--- config.mk ---
export PLATFORM = asap7
export DESIGN_NAME = quantum_scheduler_flat
export DESIGN_NICKNAME = d
export VERILOG_FILES = /design/src/rtl/quantum_scheduler_pkg.sv /design/src/rtl/quantum_scheduler_if.sv /design/src/rtl/quantum_scheduler_rr_pick.sv /design/src/rtl/quantum_scheduler.sv /design/src/flat_wrapper.sv
export SDC_FILE = /design/constraint.sdc
export NUM_CORES = 1
export LEC_CHECK = 0
export BUFFER_PORTS_ARGS = -buffer_cell BUFx2_ASAP7_75t_R
export CAP_MARGIN = 20
export CELL_PAD_IN_SITES_DETAIL_PLACEMENT = 1
export CELL_PAD_IN_SITES_GLOBAL_PLACEMENT = 1
export CORE_MARGIN = 0.75
export CORE_UTILIZATION = 25
export CORNER = BC
export CTS_CLUSTER_SIZE = 10
export DETAILED_ROUTE_END_ITERATION = 10
export PLACE_DENSITY_LB_ADDON = 0.1
export SETUP_SLACK_MARGIN = 5.0
export SLEW_MARGIN = 20
export SYNTH_ARGS = -nofsm -noshare
export SYNTH_HDL_FRONTEND = slang
export SYNTH_SLANG_ARGS = --single-unit
export TNS_END_PERCENT = 10
--- constraint.sdc ---
# times in ps, capacitances in fF
create_clock -name clock -period 593 [get_ports clock]
set_input_delay 118.6 -clock clock [delete_from_list [all_inputs] [get_ports clock]]
set_output_delay 118.6 -clock clock [all_outputs]
set_load 2 [all_outputs]
--- src/rtl/quantum_scheduler_pkg.sv ---
// Shared types and constants for the multiprogramming quantum scheduler.
package quantum_sched_pkg;

  typedef enum logic {ST_OS, ST_RUN} schedState;

  localparam logic [1:0] SHIFT_HOLD = 2'd0;
  localparam logic [1:0] SHIFT_OS   = 2'd1;
  localparam logic [1:0] SHIFT_PROC = 2'd2;

  localparam int unsigned QUANTUM_DEFAULT = 500000;

endpackage

--- src/rtl/quantum_scheduler_if.sv ---
// Datapath-side handshake between the scheduler and the PC / memory shifter.
interface quantum_scheduler_if #(
  parameter int ADDR_W = 12
);

  logic              dispatch;
  logic              halt;
  logic [ADDR_W-1:0] pc_cur;
  logic              pc_stall;
  logic [ADDR_W-1:0] new_addr;
  logic              jump;
  logic              cs_req;
  logic [1:0]        shift_ctrl;

  modport master (
    output dispatch, halt, pc_cur, pc_stall,
    input  new_addr, jump, cs_req, shift_ctrl
  );

  modport slave (
    input  dispatch, halt, pc_cur, pc_stall,
    output new_addr, jump, cs_req, shift_ctrl
  );

endinterface

--- src/rtl/quantum_scheduler_rr_pick.sv ---
// Round-robin first-set finder: first ready slot strictly after rrPtr, wrapping.
module rr_pick #(
  parameter int NUM_PROC = 4,
  parameter int PID_W    = 2
) (
  input  logic [NUM_PROC-1:0] readyMask,
  input  logic [PID_W-1:0]    rrPtr,
  output logic [PID_W-1:0]    pick,
  output logic                any
);

  always_comb begin
    pick = '0;
    any  = 1'b0;
    // i == NUM_PROC lands back on rrPtr itself, so it is considered last
    for (int i = 1; i <= NUM_PROC; i++) begin
      if (!any && readyMask[(int'(rrPtr) + i) % NUM_PROC]) begin
        any  = 1'b1;
        pick = PID_W'((int'(rrPtr) + i) % NUM_PROC);
      end
    end
  end

endmodule

--- src/rtl/quantum_scheduler.sv ---
// Multiprogramming controller: per-process PC table, ready mask, round-robin dispatch, quantum preemption.
// Optional context-switch statistics counter under `QUANTUM_SCHED_STATS_EN.
//   state  | meaning
//   ST_OS  | OS code running; waits for dispatch of a ready slot
//   ST_RUN | process cur_pid running; counts quantum, watches halt
module quantum_scheduler
  import quantum_sched_pkg::*;
#(
  parameter int          NUM_PROC    = 4,
  parameter int          ADDR_W      = 12,
  parameter int          QUANTUM_W   = 32,
  parameter int unsigned QUANTUM_RST = QUANTUM_DEFAULT,
  parameter int          PID_W       = (NUM_PROC > 1) ? $clog2(NUM_PROC) : 1
) (
  input  logic                 clock,
  input  logic                 reset,
  input  logic                 cfg_quantum_we,
  input  logic [QUANTUM_W-1:0] cfg_quantum,
  input  logic                 cfg_mp_we,
  input  logic                 cfg_mp,
  input  logic                 cfg_os_we,
  input  logic [ADDR_W-1:0]    cfg_os_addr,
  input  logic                 load_we,
  input  logic [PID_W-1:0]     load_pid,
  input  logic [ADDR_W-1:0]    load_pc,
  quantum_scheduler_if.slave   bus,
  output logic [PID_W-1:0]     cur_pid,
  output logic [ADDR_W-1:0]    saved_pc,
  output logic [NUM_PROC-1:0]  ready_mask,
  output logic                 all_done,
  output logic [15:0]          cs_count
);

  schedState            state;
  logic [QUANTUM_W-1:0] quantumReg;
  logic                 mpReg;
  logic [ADDR_W-1:0]    osAddr;
  logic [ADDR_W-1:0]    pcTable [NUM_PROC];
  logic [NUM_PROC-1:0]  readyReg;
  logic [PID_W-1:0]     curPid;
  logic [PID_W-1:0]     rrPtr;
  logic [QUANTUM_W-1:0] count;
  logic [ADDR_W-1:0]    newAddrReg;
  logic                 jumpReg;
  logic                 csReqReg;
  logic [1:0]           shiftReg;
  logic [PID_W-1:0]     rrNext;
  logic                 rrAny;
  logic                 expire;

  rr_pick #(
    .NUM_PROC (NUM_PROC),
    .PID_W    (PID_W)
  ) u_rr_pick (
    .readyMask (readyReg),
    .rrPtr     (rrPtr),
    .pick      (rrNext),
    .any       (rrAny)
  );

  // >= rather than == so a quantum shrunk below the running count still expires
  assign expire = (state == ST_RUN) && mpReg && !bus.pc_stall &&
                  (count >= quantumReg - QUANTUM_W'(1));

  always_ff @(posedge clock or negedge reset) begin
    if (!reset) begin
      state      <= ST_OS;
      quantumReg <= QUANTUM_W'(QUANTUM_RST);
      mpReg      <= 1'b0;
      osAddr     <= '0;
      for (int i = 0; i < NUM_PROC; i++) pcTable[i] <= '0;
      readyReg   <= '0;
      curPid     <= '0;
      rrPtr      <= PID_W'(NUM_PROC - 1);
      count      <= '0;
      newAddrReg <= '0;
      jumpReg    <= 1'b0;
      csReqReg   <= 1'b0;
      shiftReg   <= SHIFT_HOLD;
    end else begin
      jumpReg  <= 1'b0;
      csReqReg <= 1'b0;
      shiftReg <= SHIFT_HOLD;

      if (cfg_quantum_we) quantumReg <= (cfg_quantum == '0) ? QUANTUM_W'(1) : cfg_quantum;
      if (cfg_mp_we)      mpReg      <= cfg_mp;
      if (cfg_os_we)      osAddr     <= cfg_os_addr;

      case (state)
        ST_OS: begin
          if (bus.dispatch && rrAny) begin
            curPid     <= rrNext;
            rrPtr      <= rrNext;
            newAddrReg <= pcTable[rrNext];
            jumpReg    <= 1'b1;
            shiftReg   <= SHIFT_PROC;
            count      <= '0;
            state      <= ST_RUN;
          end
        end
        ST_RUN: begin
          if (bus.halt) begin
            readyReg[curPid] <= 1'b0;
            pcTable[curPid]  <= bus.pc_cur;
            newAddrReg       <= mpReg ? osAddr : '0;
            jumpReg          <= 1'b1;
            shiftReg         <= SHIFT_OS;
            count            <= '0;
            state            <= ST_OS;
          end else if (expire) begin
            pcTable[curPid] <= bus.pc_cur;
            csReqReg        <= 1'b1;
            newAddrReg      <= osAddr;
            jumpReg         <= 1'b1;
            shiftReg        <= SHIFT_OS;
            count           <= '0;
            state           <= ST_OS;
          end else if (!mpReg) begin
            count <= '0;
          end else if (!bus.pc_stall) begin
            count <= count + QUANTUM_W'(1);
          end
        end
        default: state <= ST_OS;
      endcase

      // Placed last so a table load overrides a same-cycle save/clear of that slot
      if (load_we) begin
        pcTable[load_pid]  <= load_pc;
        readyReg[load_pid] <= 1'b1;
      end
    end
  end

`ifdef QUANTUM_SCHED_STATS_EN
  logic        switchFire;
  logic [15:0] csCnt;

  assign switchFire = (state == ST_RUN) && (bus.halt || expire);

  always_ff @(posedge clock or negedge reset) begin
    if (!reset) begin
      csCnt <= '0;
    end else if (switchFire && (csCnt != 16'hFFFF)) begin
      csCnt <= csCnt + 16'd1;
    end
  end

  assign cs_count = csCnt;
`else
  assign cs_count = 16'd0;
`endif

  assign bus.new_addr   = newAddrReg;
  assign bus.jump       = jumpReg;
  assign bus.cs_req     = csReqReg;
  assign bus.shift_ctrl = shiftReg;
  assign cur_pid        = curPid;
  assign saved_pc       = pcTable[curPid];
  assign ready_mask     = readyReg;
  assign all_done       = (readyReg == '0);

endmodule

--- src/flat_wrapper.sv ---
// flat-port wrapper written by rule: the top's interface ports become plain ports
module quantum_scheduler_flat import quantum_sched_pkg::*;
#(
  parameter int          NUM_PROC    = 4,
  parameter int          ADDR_W      = 12,
  parameter int          QUANTUM_W   = 32,
  parameter int unsigned QUANTUM_RST = QUANTUM_DEFAULT,
  parameter int          PID_W       = (NUM_PROC > 1) ? $clog2(NUM_PROC) : 1
)
  (clock, reset, cfg_quantum_we, cfg_quantum, cfg_mp_we, cfg_mp, cfg_os_we, cfg_os_addr, load_we, load_pid, load_pc, cur_pid, saved_pc, ready_mask, all_done, cs_count, bus_dispatch, bus_halt, bus_pc_cur, bus_pc_stall, bus_new_addr, bus_jump, bus_cs_req, bus_shift_ctrl);
  quantum_scheduler_if #(.ADDR_W(ADDR_W)) bus_i ();
  input  logic clock;
  input  logic reset;
  input  logic cfg_quantum_we;
  input  logic [QUANTUM_W-1:0] cfg_quantum;
  input  logic cfg_mp_we;
  input  logic cfg_mp;
  input  logic cfg_os_we;
  input  logic [ADDR_W-1:0] cfg_os_addr;
  input  logic load_we;
  input  logic [PID_W-1:0] load_pid;
  input  logic [ADDR_W-1:0] load_pc;
  output logic [PID_W-1:0] cur_pid;
  output logic [ADDR_W-1:0] saved_pc;
  output logic [NUM_PROC-1:0] ready_mask;
  output logic all_done;
  output logic [15:0] cs_count;
  input wire logic [$bits(bus_i.dispatch)-1:0] bus_dispatch;
  input wire logic [$bits(bus_i.halt)-1:0] bus_halt;
  input wire logic [$bits(bus_i.pc_cur)-1:0] bus_pc_cur;
  input wire logic [$bits(bus_i.pc_stall)-1:0] bus_pc_stall;
  output wire logic [$bits(bus_i.new_addr)-1:0] bus_new_addr;
  output wire logic [$bits(bus_i.jump)-1:0] bus_jump;
  output wire logic [$bits(bus_i.cs_req)-1:0] bus_cs_req;
  output wire logic [$bits(bus_i.shift_ctrl)-1:0] bus_shift_ctrl;
  assign bus_i.dispatch = bus_dispatch;
  assign bus_i.halt = bus_halt;
  assign bus_i.pc_cur = bus_pc_cur;
  assign bus_i.pc_stall = bus_pc_stall;
  assign bus_new_addr = bus_i.new_addr;
  assign bus_jump = bus_i.jump;
  assign bus_cs_req = bus_i.cs_req;
  assign bus_shift_ctrl = bus_i.shift_ctrl;
  quantum_scheduler #(.NUM_PROC(NUM_PROC), .ADDR_W(ADDR_W), .QUANTUM_W(QUANTUM_W), .QUANTUM_RST(QUANTUM_RST), .PID_W(PID_W)) u_core (.clock(clock), .reset(reset), .cfg_quantum_we(cfg_quantum_we), .cfg_quantum(cfg_quantum), .cfg_mp_we(cfg_mp_we), .cfg_mp(cfg_mp), .cfg_os_we(cfg_os_we), .cfg_os_addr(cfg_os_addr), .load_we(load_we), .load_pid(load_pid), .load_pc(load_pc), .bus(bus_i), .cur_pid(cur_pid), .saved_pc(saved_pc), .ready_mask(ready_mask), .all_done(all_done), .cs_count(cs_count));
endmodule
--- asap7_excerpts/config.mk ---
# From asap7/config.mk (excerpt)
# The design's config.mk overrides what is set with ?=.
export DONT_USE_CELLS          = *x1p*_ASAP7* *xp*_ASAP7*
export DONT_USE_CELLS          += SDF* ICG*
export IO_PLACER_H             ?= M4
export IO_PLACER_V             ?= M5
export PLACE_DENSITY ?= 0.60
export MIN_ROUTING_LAYER       ?= M2
export MIN_CLK_ROUTING_LAYER   ?= M4
export MAX_ROUTING_LAYER       ?= M7
--- asap7_excerpts/tech.lef ---
# From asap7/lef/asap7_tech_1x_201209.lef (excerpt)
LAYER M2
  TYPE ROUTING ;
  DIRECTION HORIZONTAL ;
  WIDTH 0.018 ;
  PITCH 0.045 0.036 ;
END M2
LAYER M3
  TYPE ROUTING ;
  DIRECTION VERTICAL ;
  PITCH 0.036 ;
  WIDTH 0.018 ;
END M3
LAYER M4
  TYPE ROUTING ;
  DIRECTION HORIZONTAL ;
  PITCH 0.048 ;
  WIDTH 0.024 ;
END M4
LAYER M5
  TYPE ROUTING ;
  DIRECTION VERTICAL ;
  PITCH 0.048 ;
  WIDTH 0.024 ;
END M5
LAYER M6
  TYPE ROUTING ;
  DIRECTION HORIZONTAL ;
  PITCH 0.064 ;
  WIDTH 0.032 ;
END M6
LAYER M7
  TYPE ROUTING ;
  DIRECTION VERTICAL ;
  PITCH 0.064 ;
  WIDTH 0.032 ;
  TYPE ROUTING ;
  DIRECTION VERTICAL ;
END M7
# From asap7/lef/asap7sc7p5t_28_R_1x_220121a.lef (excerpt)
SITE asap7sc7p5t
  CLASS CORE ;
  SIZE 0.054 BY 0.270 ;
END asap7sc7p5t
--- asap7_excerpts/setRC.tcl ---
# From asap7/setRC.tcl (excerpt)
# Resistance in kohm and capacitance in fF, per um of wire. Final timing uses extracted values instead.
set_layer_rc -layer M2 -resistance 4.62311E-02 -capacitance 1.84542E-01
set_layer_rc -layer M3 -resistance 3.63251E-02 -capacitance 1.53955E-01
set_layer_rc -layer M4 -resistance 2.03083E-02 -capacitance 1.89434E-01
set_layer_rc -layer M5 -resistance 1.93005E-02 -capacitance 1.71593E-01
set_layer_rc -layer M6 -resistance 1.18619E-02 -capacitance 1.76146E-01
set_layer_rc -layer M7 -resistance 1.25311E-02 -capacitance 1.47030E-01
set_wire_rc -signal -resistance 3.23151E-02 -capacitance 1.73323E-01
set_wire_rc -clock -resistance 5.13971E-02 -capacitance 1.44549E-01
--- asap7_excerpts/cells.lib ---
/* Excerpt of the cell library that the flow read, with its values unchanged. It holds, for a
   selection of cell families, the type with the most instances after synthesis of the first run. It
   also covers part of the worst setup path after layout of the first run. Some of that path's arcs
   have their delay table, with only the index points near the path's slews and loads. Of an arc's
   conditions, only those that set its delay on the path are kept. All files have the units and
   conditions of the first. Other cells, attributes and tables are omitted. */
/* asap7/lib/NLDM/asap7sc7p5t_AO_RVT_FF_nldm_211120.lib.gz */
library (asap7sc7p5t_AO_RVT_FF_nldm_211120) {
  delay_model : table_lookup;
  capacitive_load_unit (1,ff);
  leakage_power_unit : "1pW";
  time_unit : "1ps";
  voltage_unit : "1V";
  input_threshold_pct_fall : 50;
  input_threshold_pct_rise : 50;
  nom_temperature : 0;
  nom_voltage : 0.77;
  output_threshold_pct_fall : 50;
  output_threshold_pct_rise : 50;
  slew_lower_threshold_pct_fall : 10;
  slew_lower_threshold_pct_rise : 10;
  slew_upper_threshold_pct_fall : 90;
  slew_upper_threshold_pct_rise : 90;
  operating_conditions (PVT_0P77V_0C) {
    process : 1;
    temperature : 0;
    voltage : 0.77;
  }
  cell (AO21x1_ASAP7_75t_R) {
    area : 0.08748;
    leakage_power () {
      value : 82.0151;
    }
    pin (Y) {
      direction : output;
      function : "(A1 * A2) + (B)";
    }
    pin (A1) {
      direction : input;
      capacitance : 0.620008;
      rise_capacitance : 0.620008;
      fall_capacitance : 0.611597;
    }
    pin (A2) {
      direction : input;
      capacitance : 0.634173;
      rise_capacitance : 0.634173;
      fall_capacitance : 0.634001;
    }
    pin (B) {
      direction : input;
      capacitance : 0.634463;
      rise_capacitance : 0.626818;
      fall_capacitance : 0.634463;
    }
  }
}
/* asap7/lib/NLDM/asap7sc7p5t_INVBUF_RVT_FF_nldm_220122.lib.gz */
library (asap7sc7p5t_INVBUF_RVT_FF_nldm_211120) {
  cell (INVx1_ASAP7_75t_R) {
    area : 0.04374;
    leakage_power () {
      value : 32.6162;
    }
    pin (Y) {
      direction : output;
      function : "!A";
    }
    pin (A) {
      direction : input;
      capacitance : 0.683716;
      rise_capacitance : 0.683678;
      fall_capacitance : 0.683716;
    }
  }
}
/* asap7/lib/NLDM/asap7sc7p5t_OA_RVT_FF_nldm_211120.lib.gz */
library (asap7sc7p5t_OA_RVT_FF_nldm_211120) {
  lu_table_template (delay_template_7x7_x1) {
    variable_1 : input_net_transition;
    variable_2 : total_output_net_capacitance;
  }
  cell (OA211x2_ASAP7_75t_R) {
    area : 0.11664;
    pin (Y) {
      direction : output;
      function : "(A1 * B * C) + (A2 * B * C)";
      timing () {
        related_pin : "A2";
        timing_sense : positive_unate;
        timing_type : combinational;
        cell_fall (delay_template_7x7_x1) {
          index_1 ("5, 10");
          index_2 ("23.04, 46.08, 92.16");
          values ( \
            "51.3001, 78.3218, 131.979", \
            "52.609, 79.6357, 133.335" \
          );
        }
      }
    }
    pin (A1) {
      direction : input;
      capacitance : 0.541166;
      rise_capacitance : 0.536639;
      fall_capacitance : 0.541166;
    }
    pin (A2) {
      direction : input;
      capacitance : 0.570419;
      rise_capacitance : 0.570067;
      fall_capacitance : 0.570419;
    }
    pin (B) {
      direction : input;
      capacitance : 0.437017;
      rise_capacitance : 0.437017;
      fall_capacitance : 0.430291;
    }
    pin (C) {
      direction : input;
      capacitance : 0.447261;
      rise_capacitance : 0.447261;
      fall_capacitance : 0.439142;
    }
  }
}
/* asap7/lib/NLDM/asap7sc7p5t_SIMPLE_RVT_FF_nldm_211120.lib.gz */
library (asap7sc7p5t_SIMPLE_RVT_FF_nldm_250407) {
  lu_table_template (delay_template_7x7) {
    variable_1 : input_net_transition;
    variable_2 : total_output_net_capacitance;
  }
  cell (AND4x1_ASAP7_75t_R) {
    area : 0.10206;
    pin (Y) {
      direction : output;
      function : "(A * B * C * D)";
      timing () {
        related_pin : "D";
        timing_sense : positive_unate;
        timing_type : combinational;
        cell_rise (delay_template_7x7) {
          index_1 ("40, 80");
          index_2 ("2.88, 5.76, 11.52");
          values ( \
            "32.4811, 40.9674, 56.5559", \
            "34.758, 43.3363, 59.0565" \
          );
        }
      }
    }
    pin (A) {
      direction : input;
      capacitance : 0.65759;
      rise_capacitance : 0.656388;
      fall_capacitance : 0.65759;
    }
    pin (B) {
      direction : input;
      capacitance : 0.613859;
      rise_capacitance : 0.613859;
      fall_capacitance : 0.603316;
    }
    pin (C) {
      direction : input;
      capacitance : 0.612111;
      rise_capacitance : 0.612111;
      fall_capacitance : 0.600632;
    }
    pin (D) {
      direction : input;
      capacitance : 0.630056;
      rise_capacitance : 0.630056;
      fall_capacitance : 0.617848;
    }
  }
  cell (OR4x1_ASAP7_75t_R) {
    area : 0.10206;
    pin (Y) {
      direction : output;
      function : "(A) + (B) + (C) + (D)";
      timing () {
        related_pin : "C";
        timing_sense : positive_unate;
        timing_type : combinational;
        cell_fall (delay_template_7x7) {
          index_1 ("5, 10");
          index_2 ("0.72, 1.44, 2.88, 5.76");
          values ( \
            "25.011, 27.8934, 32.5978, 40.5182", \
            "25.9044, 28.7735, 33.4832, 41.4054" \
          );
        }
      }
    }
    pin (A) {
      direction : input;
      capacitance : 0.65693;
      rise_capacitance : 0.65693;
      fall_capacitance : 0.65538;
    }
    pin (B) {
      direction : input;
      capacitance : 0.613645;
      rise_capacitance : 0.602144;
      fall_capacitance : 0.613645;
    }
    pin (C) {
      direction : input;
      capacitance : 0.612334;
      rise_capacitance : 0.599666;
      fall_capacitance : 0.612334;
    }
    pin (D) {
      direction : input;
      capacitance : 0.630443;
      rise_capacitance : 0.61667;
      fall_capacitance : 0.630443;
    }
  }
  cell (XNOR2x2_ASAP7_75t_R) {
    area : 0.16038;
    pin (Y) {
      direction : output;
      function : "(A * B) + (!A * !B)";
      timing () {
        related_pin : "A";
        timing_sense : negative_unate;
        timing_type : combinational;
        when : "!B";
        cell_fall (delay_template_7x7) {
          index_1 ("20, 40");
          index_2 ("1.44, 2.88, 5.76");
          values ( \
            "28.2334, 30.7988, 35.0457", \
            "31.4746, 34.0404, 38.2794" \
          );
        }
      }
    }
    pin (A) {
      direction : input;
      capacitance : 1.08224;
      rise_capacitance : 1.07583;
      fall_capacitance : 1.08224;
    }
    pin (B) {
      direction : input;
      capacitance : 1.01434;
      rise_capacitance : 1.01434;
      fall_capacitance : 0.918217;
    }
  }
}
/* asap7/lib/NLDM/asap7sc7p5t_SEQ_RVT_FF_nldm_220123.lib */
library (asap7sc7p5t_SEQ_RVT_FF_nldm_220123) {
  cell (DFFASRHQNx1_ASAP7_75t_R) {
    area : 0.37908;
    leakage_power () {
      value : 190.671;
    }
    pin (QN) {
      direction : output;
      function : "IQN";
    }
    pin (CLK) {
      direction : input;
      capacitance : 0.503152;
      rise_capacitance : 0.503152;
      fall_capacitance : 0.502958;
    }
    pin (D) {
      direction : input;
      capacitance : 0.623429;
      rise_capacitance : 0.623429;
      fall_capacitance : 0.620511;
    }
    pin (RESETN) {
      direction : input;
      capacitance : 0.802909;
      rise_capacitance : 0.802909;
      fall_capacitance : 0.800303;
    }
    pin (SETN) {
      direction : input;
      capacitance : 1.16446;
      rise_capacitance : 1.16211;
      fall_capacitance : 1.16446;
    }
    ff (IQN,IQNN) {
      clear : "!SETN";
      clocked_on : "CLK";
      next_state : "!D";
      preset : "!RESETN";
    }
  }
}
## Use of the excerpt's cells after synthesis of the first run

Cells by type:

| cell type | count | area of all instances (sq um) |
|---|---|---|
| DFFASRHQNx1 | 150 | 56.862 |
| AO21x1 | 142 | 12.422 |
| INVx1 | 137 | 5.992 |
| OA211x2 | 55 | 6.415 |
| OR4x1 | 39 | 3.980 |
| AND4x1 | 26 | 2.654 |
| XNOR2x2 | 23 | 3.689 |
| types not in the excerpt (40) | 686 | 72.550 |
| total | 1,258 | 164.564 |

## Cell delays on the worst setup path of the routed design of the first run

With extracted wires. A load is pins plus wire; the timer also models wire resistance, so a delay can differ from the table's value at that load.

- Kind: register -> register
- Clock arrival at the launching flip-flop: 62.1 ps

Arc by arc:

| cell type | arc | edge in and out | input wire delay (ps) | input transition (ps) | output load (fF) | cell delay (ps) | arrival at the output (ps) |
|---|---|---|---|---|---|---|---|
| DFFASRHQNx1 | CLK->QN | rise->rise | 0.0 | 10.4 | 5.56 | 56.7 | 118.9 |
| AND4x1 | D->Y | rise->rise | 0.5 | 43.7 | 10.89 | 53.8 | 173.2 |
| AND2x2 | A->Y | rise->rise | 2.4 | 73.6 | 20.79 | 45.3 | 220.8 |
| AND3x1 | A->Y | rise->rise | 10.8 | 78.7 | 5.46 | 42.1 | 273.7 |
| AND3x1 | C->Y | rise->rise | 0.4 | 38.5 | 2.50 | 26.5 | 300.6 |
| XNOR2x2 | A->Y | rise->fall | 0.2 | 20.4 | 0.72 | 27.0 | 327.8 |
| OR4x1 | C->Y | fall->fall | 0.1 | 6.7 | 1.92 | 29.6 | 357.5 |
| OR4x1 | A->Y | fall->fall | 0.3 | 16.6 | 1.96 | 29.0 | 386.8 |
| OR2x2 | B->Y | fall->fall | 0.2 | 16.7 | 1.94 | 20.6 | 407.6 |
| OA211x2 | A2->Y | fall->fall | 0.1 | 9.6 | 30.35 | 55.7 | 463.5 |
| BUFx3 | A->Y | fall->fall | 6.6 | 92.0 | 12.74 | 39.4 | 509.4 |
| AO21x1 | A2->Y | fall->fall | 1.7 | 28.1 | 0.56 | 18.5 | 529.5 |
| AO32x1 | B1->Y | fall->fall | 0.0 | 8.5 | 0.69 | 21.2 | 550.8 |

- Data arrival time: 550.9 ps
- Data required time: 646.8 ps
- Path slack: 95.9 ps

==> results of run 1 <==
-- cell usage in the layout, fill, tap and decap left out, types with 32 or more instances in the layout --
cell	n
OR4x1	39
OA211x2	55
INVx1	136
NOR2x1	56
OA21x2	47
AND2x2	52
DFFASRHQNx1	150
OR3x1	49
TIEHIx1	150
BUFx2	114
NAND2x1	68
AND3x1	45
OAI21x1	51
AO22x1	32
AO21x1	142
-- per-layer routing --
metal	vias up	global-route usage, %
M2	7279	19.51
M3	435	14.29
M1	4703	-
M4	85	2.313
M7	-	0
M6	0	0
M5	0	1.516
-- cell families after synthesis --
group,Yosys count
adder cells (fa/ha/maj),4
AO/OA/AOI/OAI,422
buffers and inverters,246
AND/OR/NAND/NOR,406
XOR/XNOR,28
other,2
flip-flops,150
-- area by class of cell --
class | instances | area share [%]
multi-input combinational | 860 | 49.48
clock inverter | 14 | 1.607
timing repair buffer | 129 | 5.260
sequential | 150 | 30.13
inverter | 137 | 3.182
tap | 236 | 3.646
tie | 166 | 3.847
clock buffer | 18 | 2.850
-- path summary, 6_finish.rpt --
path                               endpoint  slack [ps]                 start
min in group asynchronous  u_core.osAddr[7]          61                 reset
min reg2reg                 u_core.rrPtr[0]          47       u_core.rrPtr[0]
min                         u_core.rrPtr[0]          47       u_core.rrPtr[0]
max in group asynchronous  u_core.count[13]         426                 reset
max reg2reg                u_core.count[22]          96  u_core.quantumReg[0]
max                        u_core.count[22]          96  u_core.quantumReg[0]
-- power by group through the flow --
stage	combinational, mW	sequential (mW)	clock [mW]
final	0.977	0.565	0.497
after global routing	1.03	0.573	0.522
after CTS	0.989	0.566	0.508
after detailed placement	0.987	0.574	0
after global placement	0.982	0.573	0
after floorplan	0.824	0.546	0
-- critical path, stage by stage (launching register included) --
cell and delay, ps:
DFFASRHQNx1 57, AND4x1 54, AND2x2 45, AND3x1 42, AND3x1 27, XNOR2x2 27, OR4x1 30, OR4x1 29
OR2x2 21, OA211x2 56, BUFx3 39, AO21x1 18, AO32x1 21
-- sequential cells by signal (all words and copies together) (netlist names), 2 cells and up --
register / flops
u_core.quantumReg: 32
u_core.osAddr: 12
u_core.bus.new_addr: 12
u_core.count: 32
u_core.ready_mask: 4
u_core.pcTable: 48
u_core.rrPtr: 2
u_core.cur_pid: 2
u_core.bus.shift_ctrl: 2
-- through the flow --
step	area [um^2]	setup slack (ps)
2_1_floorplan	171.7	185.3
3_3_place_gp	180.3	103.4
3_5_place_dp	180.3	99.49
4_1_cts	188.8	93.43
5_1_grt	188.8	74.12
6_report	188.8	95.94
==> key figures, run 1 <==
Run status
  – Status: complete, no violations

Pwr
  – Worst VDD drop: between 0.004 and 0.005 V
  – Power density over cell area: between 10,000 and 15,000 mW/mm^2
  – Internal power: between 1 and 1.5 mW
  – Switching Fraction: about 41%
  – Combinational fraction of design power: 47.9%
  – Sequential power share: 27.7%
  – Sw Pwr: 835.4 uW
  – Clock power frac: between 20% and 30%
  – Total power: between 2 and 2.5 mW
  – Lkg Pwr: 94.94 nW

STA
  – Fin. Hold Viols: 0
  – Setup TNS: 0 ps
  – Final setup skew: 7.497 ps
  – Hold WS: around 47 ps
  – Slew HR: between 30 and 40%
  – Period utilisation layout: 83.82%
  – Tmin final: roughly 500 ps
  – RSZ-0062 raised after global routing: false
  – Final Max Slew Viols: 0
  – Final setup vio count: 0
  – Worst slew pin tran: between 200 and 250 ps
  – FMAX: approximately 2.0 GHz

Synthesis
  – Adder-cell share of the synthesized area: less than 1%
  – Synth warn: 1
  – Top cell type's share of synthesized area: 34.55%
  – Syn Inst Count: ~1,300
  – Most used DFF post-synth: DFFASRHQNx1
  – Mean area per synthesized cell: ~0.13 um^2
  – Fraction of the mapped netlist area in simple logic gates: a little under a quarter
  – Top-count cell post-synth: DFFASRHQNx1
  – Xor/xnor cell area share of the yosys netlist: 2.729%
  – Synthesized area: between 150 and 200 um^2
  – Main combinational cell family by area after synthesis: compound AO/OA/AOI/OAI gates
  – Compound-Gate Fraction of Synth Area: a little under a third
  – Commonest cells in the synthesized netlist: DFFASRHQNx1, AO21x1, INVx1
  – Top post-synthesis cells by area: DFFASRHQNx1, AO21x1, BUFx2, OA211x2, OA31x2
  – Flops & latches, synth: 150
  – Synth unique cells: 47
  – Async SR Flop Fraction: 100.0%
  – Post-synth top area cell: DFFASRHQNx1
  – Sequential area share after synthesis: approximately a third

Layout
  – Reg area: approximately 57 um^2
  – Synth-to-Final Area Change: 14.70%
  – ANT cells: 0
  – Fin nets: 1,541
  – Share of post-route cells with drive strength above 1: between 20% and 30%
  – Final Util: about 29%
  – Post-route non-filler standard cell count: 1,710
  – Footprint of the multi-input gates: between 90 and 100 um^2
  – Filler instances: ~3,600

Placement
  – Dpl hpwl: 3316 um
  – Post-Place Cells: 1,678
  – Final GP Congestion: between 0.5 and 0.6
  – Input/output buffers: roughly 110

Worst setup path
  – Crit end category: flop
  – Data required time at the worst endpoint: about 650 ps
  – Worst Setup Start Kind: flop
  – CP max FO: 39
  – Crit path kind: flop to flop
  – Arrival @ worst endpoint: 551 ps
  – Worst reg2reg path depth: 12

Clock tree
  – Worst skew pair latency: 65 ps
  – Clock slew at reported path FFs: about 12 ps
  – CTS resizes: 0
  – Clock Path Buffers: 2
  – Clk sinks: 150
  – H-tree level count: 4
  – Post-CTS Hold Buffers: 0
  – CTS tree: done
  – Root Buffer: BUFx8
  – CTS buffer count: 17
  – Post-CTS setup buffer count: 0

Route
  – Wire per inst: around 2.7 um
  – M4 WL: 252 um
  – Routed via count: around 13,000
  – M3 Routed Length: between 2000 and 2500 um
  – Drc violations: 0
  – Routed wire length: roughly 4700 um
  – Post-route ant nets: 0
  – Vias per inst: around 7.3
  – DR top layer: M5
  – Iter 0 DRT Violations: about 230
  – Drt pass-1 iters: 4
  – Wl on M2: 2207 um

Floorplan
  – Die area: around 740 um^2
  – Core area: ~650 um^2
  – Die height: between 20 and 30 um
  – Initial Utilization: between 20% and 30%
  – I/O Pins: ~130
  – Site Rows: 94
  – Chip width: 27.16 um

Flow run
  – Max cap viols: 0

GRT
  – Largest net degree at the start of global routing: 60
  – Global-route wire length before repair: around 7000 um
  – Total global-route track usage: between 7 and 8%
  – Gr ovfl total: 0
  – Number of global-route vias before repair: approximately 12,000

Hold path
  – WHS Path Cells: 1
  – Hold WC Path Type: flop to flop
(Power assumes the default switching activity.)
==> run 2: changes to the inputs <==
- clock period: 593 -> 480 ps (I/O delays scaled with it)
==> key figures, run 2 (synthesized netlist as in run 1, its figures left out) <==
GRT
  – GR Util M4: 2.187% (was 2.313%)
  – Global routing usage on M3: 14.60% (was 14.29%)
  – Gr busiest metal: M2 (unchanged)
  – Number of global-route vias before repair: 11,830 (was 11,550)
  – Total global-route track usage: 7.759% (was 7.681%)
  – Global-route wire length before repair: 7012 um (was 6912 um)
  – Gr ovfl total: 0 (unchanged)
  – M2 Use GR: 19.52% (was 19.51%)
  – Largest net degree at the start of global routing: 95 (was 60)

Placement
  – Input/output buffers: 114 (unchanged)
  – Dpl hpwl: 3387 um (was 3316 um)
  – Placement Setup Slack: 42.12 ps (was 99.49 ps)
  – Post-DP Area: 181.7 um^2 (was 180.3 um^2)
  – Final GP Congestion: 0.5473 (was 0.5402)

STA
  – RSZ-0062 raised after global routing: false (unchanged)
  – Final setup skew: 7.770 ps (was 7.497 ps)
  – Final WS setup: 32.05 ps (was 95.94 ps)
  – FMAX: 2.232 GHz (was 2.012 GHz)
  – Hold WS: 45.41 ps (was 46.86 ps)
  – Final setup vio count: 0 (unchanged)
  – Period utilisation layout: 93.32% (was 83.82%)
  – Worst slew pin tran: 220.3 ps (was 214.3 ps)
  – Setup TNS: 0 ps (unchanged)
  – Slew HR: 31.15% (was 33.02%)
  – Tmin final: 448.0 ps (was 497.1 ps)
  – Fin. Hold Viols: 0 (unchanged)
  – Final Max Slew Viols: 0 (unchanged)

Worst setup path
  – Crit path buffers/inverters: 1 (unchanged)
  – Worst-path cell chain: AND4x1, AND2x2, AND3x1, AND3x1, XNOR2x2, OR4x1, OR4x1, OR2x2, OA222x2, BUFx6f, NAND3x1, AND3x1 (was AND4x1, AND2x2, AND3x1, AND3x1, XNOR2x2, OR4x1, OR4x1, OR2x2, OA211x2, BUFx3, AO21x1, AO32x1)
  – Slowest stage cell, crit path: DFFASRHQNx1 (unchanged)
  – Arrival @ worst endpoint: 496 ps (was 551 ps)
  – CP max FO: 18 (was 39)
  – Crit end category: flop (unchanged)
  – Crit path kind: flop to flop (unchanged)
  – Data required time at the worst endpoint: 528 ps (was 647 ps)
  – Worst Setup Start Kind: flop (unchanged)
  – Slowest stage delay, CP: 56 ps (was 57 ps)
  – CP most frequent cell: AND3x1
  – CP top delay family: simple AND/OR/NAND/NOR gates (unchanged)

Floorplan
  – Chip width: 27.16 um (unchanged)
  – Die height: 27.16 um (unchanged)
  – Initial Utilization: 25.28% (unchanged)
  – Core area: 651.0 um^2 (unchanged)
  – Site Rows: 94 (unchanged)
  – Die area: 737.4 um^2 (unchanged)
  – I/O Pins: 131 (unchanged)

Clock tree
  – Worst skew pair latency: 64 ps (was 65 ps)
  – Post-CTS Hold Buffers: 0 (unchanged)
  – Clk sinks: 150 (unchanged)
  – Clock Path Buffers: 2 (unchanged)
  – H-tree level count: 4 (unchanged)
  – Root Buffer: BUFx8 (unchanged)
  – CTS resizes: 0 (unchanged)
  – Clock slew at reported path FFs: 12 ps (about the same)
  – CTS tree: done (unchanged)
  – Post-CTS setup buffer count: 0 (unchanged)
  – CTS buffer count: 17 (unchanged)

Pwr
  – Power density over cell area: 13,380 mW/mm^2 (was 10,800 mW/mm^2)
  – Lkg Pwr: 96.55 nW (was 94.94 nW)
  – Total power: 2.541 mW (was 2.039 mW)
  – Worst VDD drop: 0.005479 V (was 0.004026 V)

Layout
  – Biggest regs: u_core.pcTable: 48 flops, u_core.count: 32 flops, u_core.quantumReg: 32 flops (unchanged)
  – Fin nets: 1,553 (was 1,541)
  – ANT cells: 0 (unchanged)
  – Highest-count cells in the layout ignoring fill and taps: DFFASRHQNx1, TIEHIx1, AO21x1, INVx1, BUFx2 (unchanged)
  – Register name with the most flops: u_core.pcTable (unchanged)
  – Synth-to-Final Area Change: 15.43% (was 14.70%)
  – Share of post-route cells with drive strength above 1: 29.68% (was 29.10%)
  – Finished Cell Area: 189.9 um^2 (was 188.8 um^2)
  – Max reg flops: 48 (unchanged)

Route
  – Drc violations: 0 (unchanged)
  – Iter 0 DRT Violations: 232 (was 234)
  – Post-route ant nets: 0 (unchanged)
  – Routed via count: 12,590 (was 12,500)
  – Routed wire length: 4710 um (was 4674 um)
  – Wire per inst: 2.735 um (was 2.733 um)
  – Vias per inst: 7.308 (was 7.311)
  – Drt pass-1 iters: 4 (unchanged)

Run status
  – Status: complete, no violations (unchanged)

Flow run
  – Max cap viols: 0 (unchanged)

Hold path
  – Hold WC Path Type: input port to flop (was flop to flop)
run 2: cell count changes in the layout (fill, tap and decap cells not counted):
cell,change
BUFx8,+1
BUFx6f,+2
BUFx2,-1
INVx5,+1
BUFx12,+1
BUFx3,+9
CKINVDCx8,-1
run 2: worst paths after layout:
check	start	to	slack, ps	cells after the start
hold reg to reg	u_core.rrPtr[0]	u_core.rrPtr[0]	46	1
setup reg to reg	u_core.quantumReg[5]	u_core.pcTable[46]	32	12
min in group asynchronous	reset	u_core.osAddr[3]	47	1
max in group asynchronous	reset	u_core.quantumReg[5]	324	1
hold / removal	cfg_os_addr[3]	u_core.osAddr[3]	45	2
setup / recovery	u_core.quantumReg[5]	u_core.pcTable[46]	32	12
run 2: power by group:
group / leakage, nW / switching, mW / internal [mW] / total, mW
Sequential: 17.0 / 0.122 / 0.561 / 0.684
Combinational: 72.7 / 0.652 / 0.591 / 1.24
Clock: 6.78 / 0.262 / 0.353 / 0.615
run 2: routing by layer:
layer / wire length [um] / vias to the layer above / share of wire (%)
M7: 0 / - / 0
M6: 0 / 0 / 0
M2: 2243 / 7393 / 48
M5: 83 / 0 / 1.8
M3: 2156 / 382 / 46
M4: 227 / 83 / 4.8
M1: - / 4727 / -
run 2: area by class of cell:
cell class | instances | area [um^2]
tie cells | 166 | 7.261
inverters | 137 | 6.007
multi-input cells | 860 | 93.40
repair buffers | 141 | 11.24
well taps | 236 | 6.882
clock buffers | 18 | 5.482
flip-flops and latches | 150 | 56.86
fillers | 3595 | 461.0
clock inverters | 14 | 2.814
run 2: per-stage QoR:
| step | std cells | util, % |
|---|---|---|
| after detailed placement | 1690 | 27.90 |
| final | 1722 | 29.18 |
| after floorplan | 1422 | - |
| after global routing | 1722 | 29.18 |
| after CTS | 1722 | 29.18 |
| after global placement | 1689 | 27.87 |
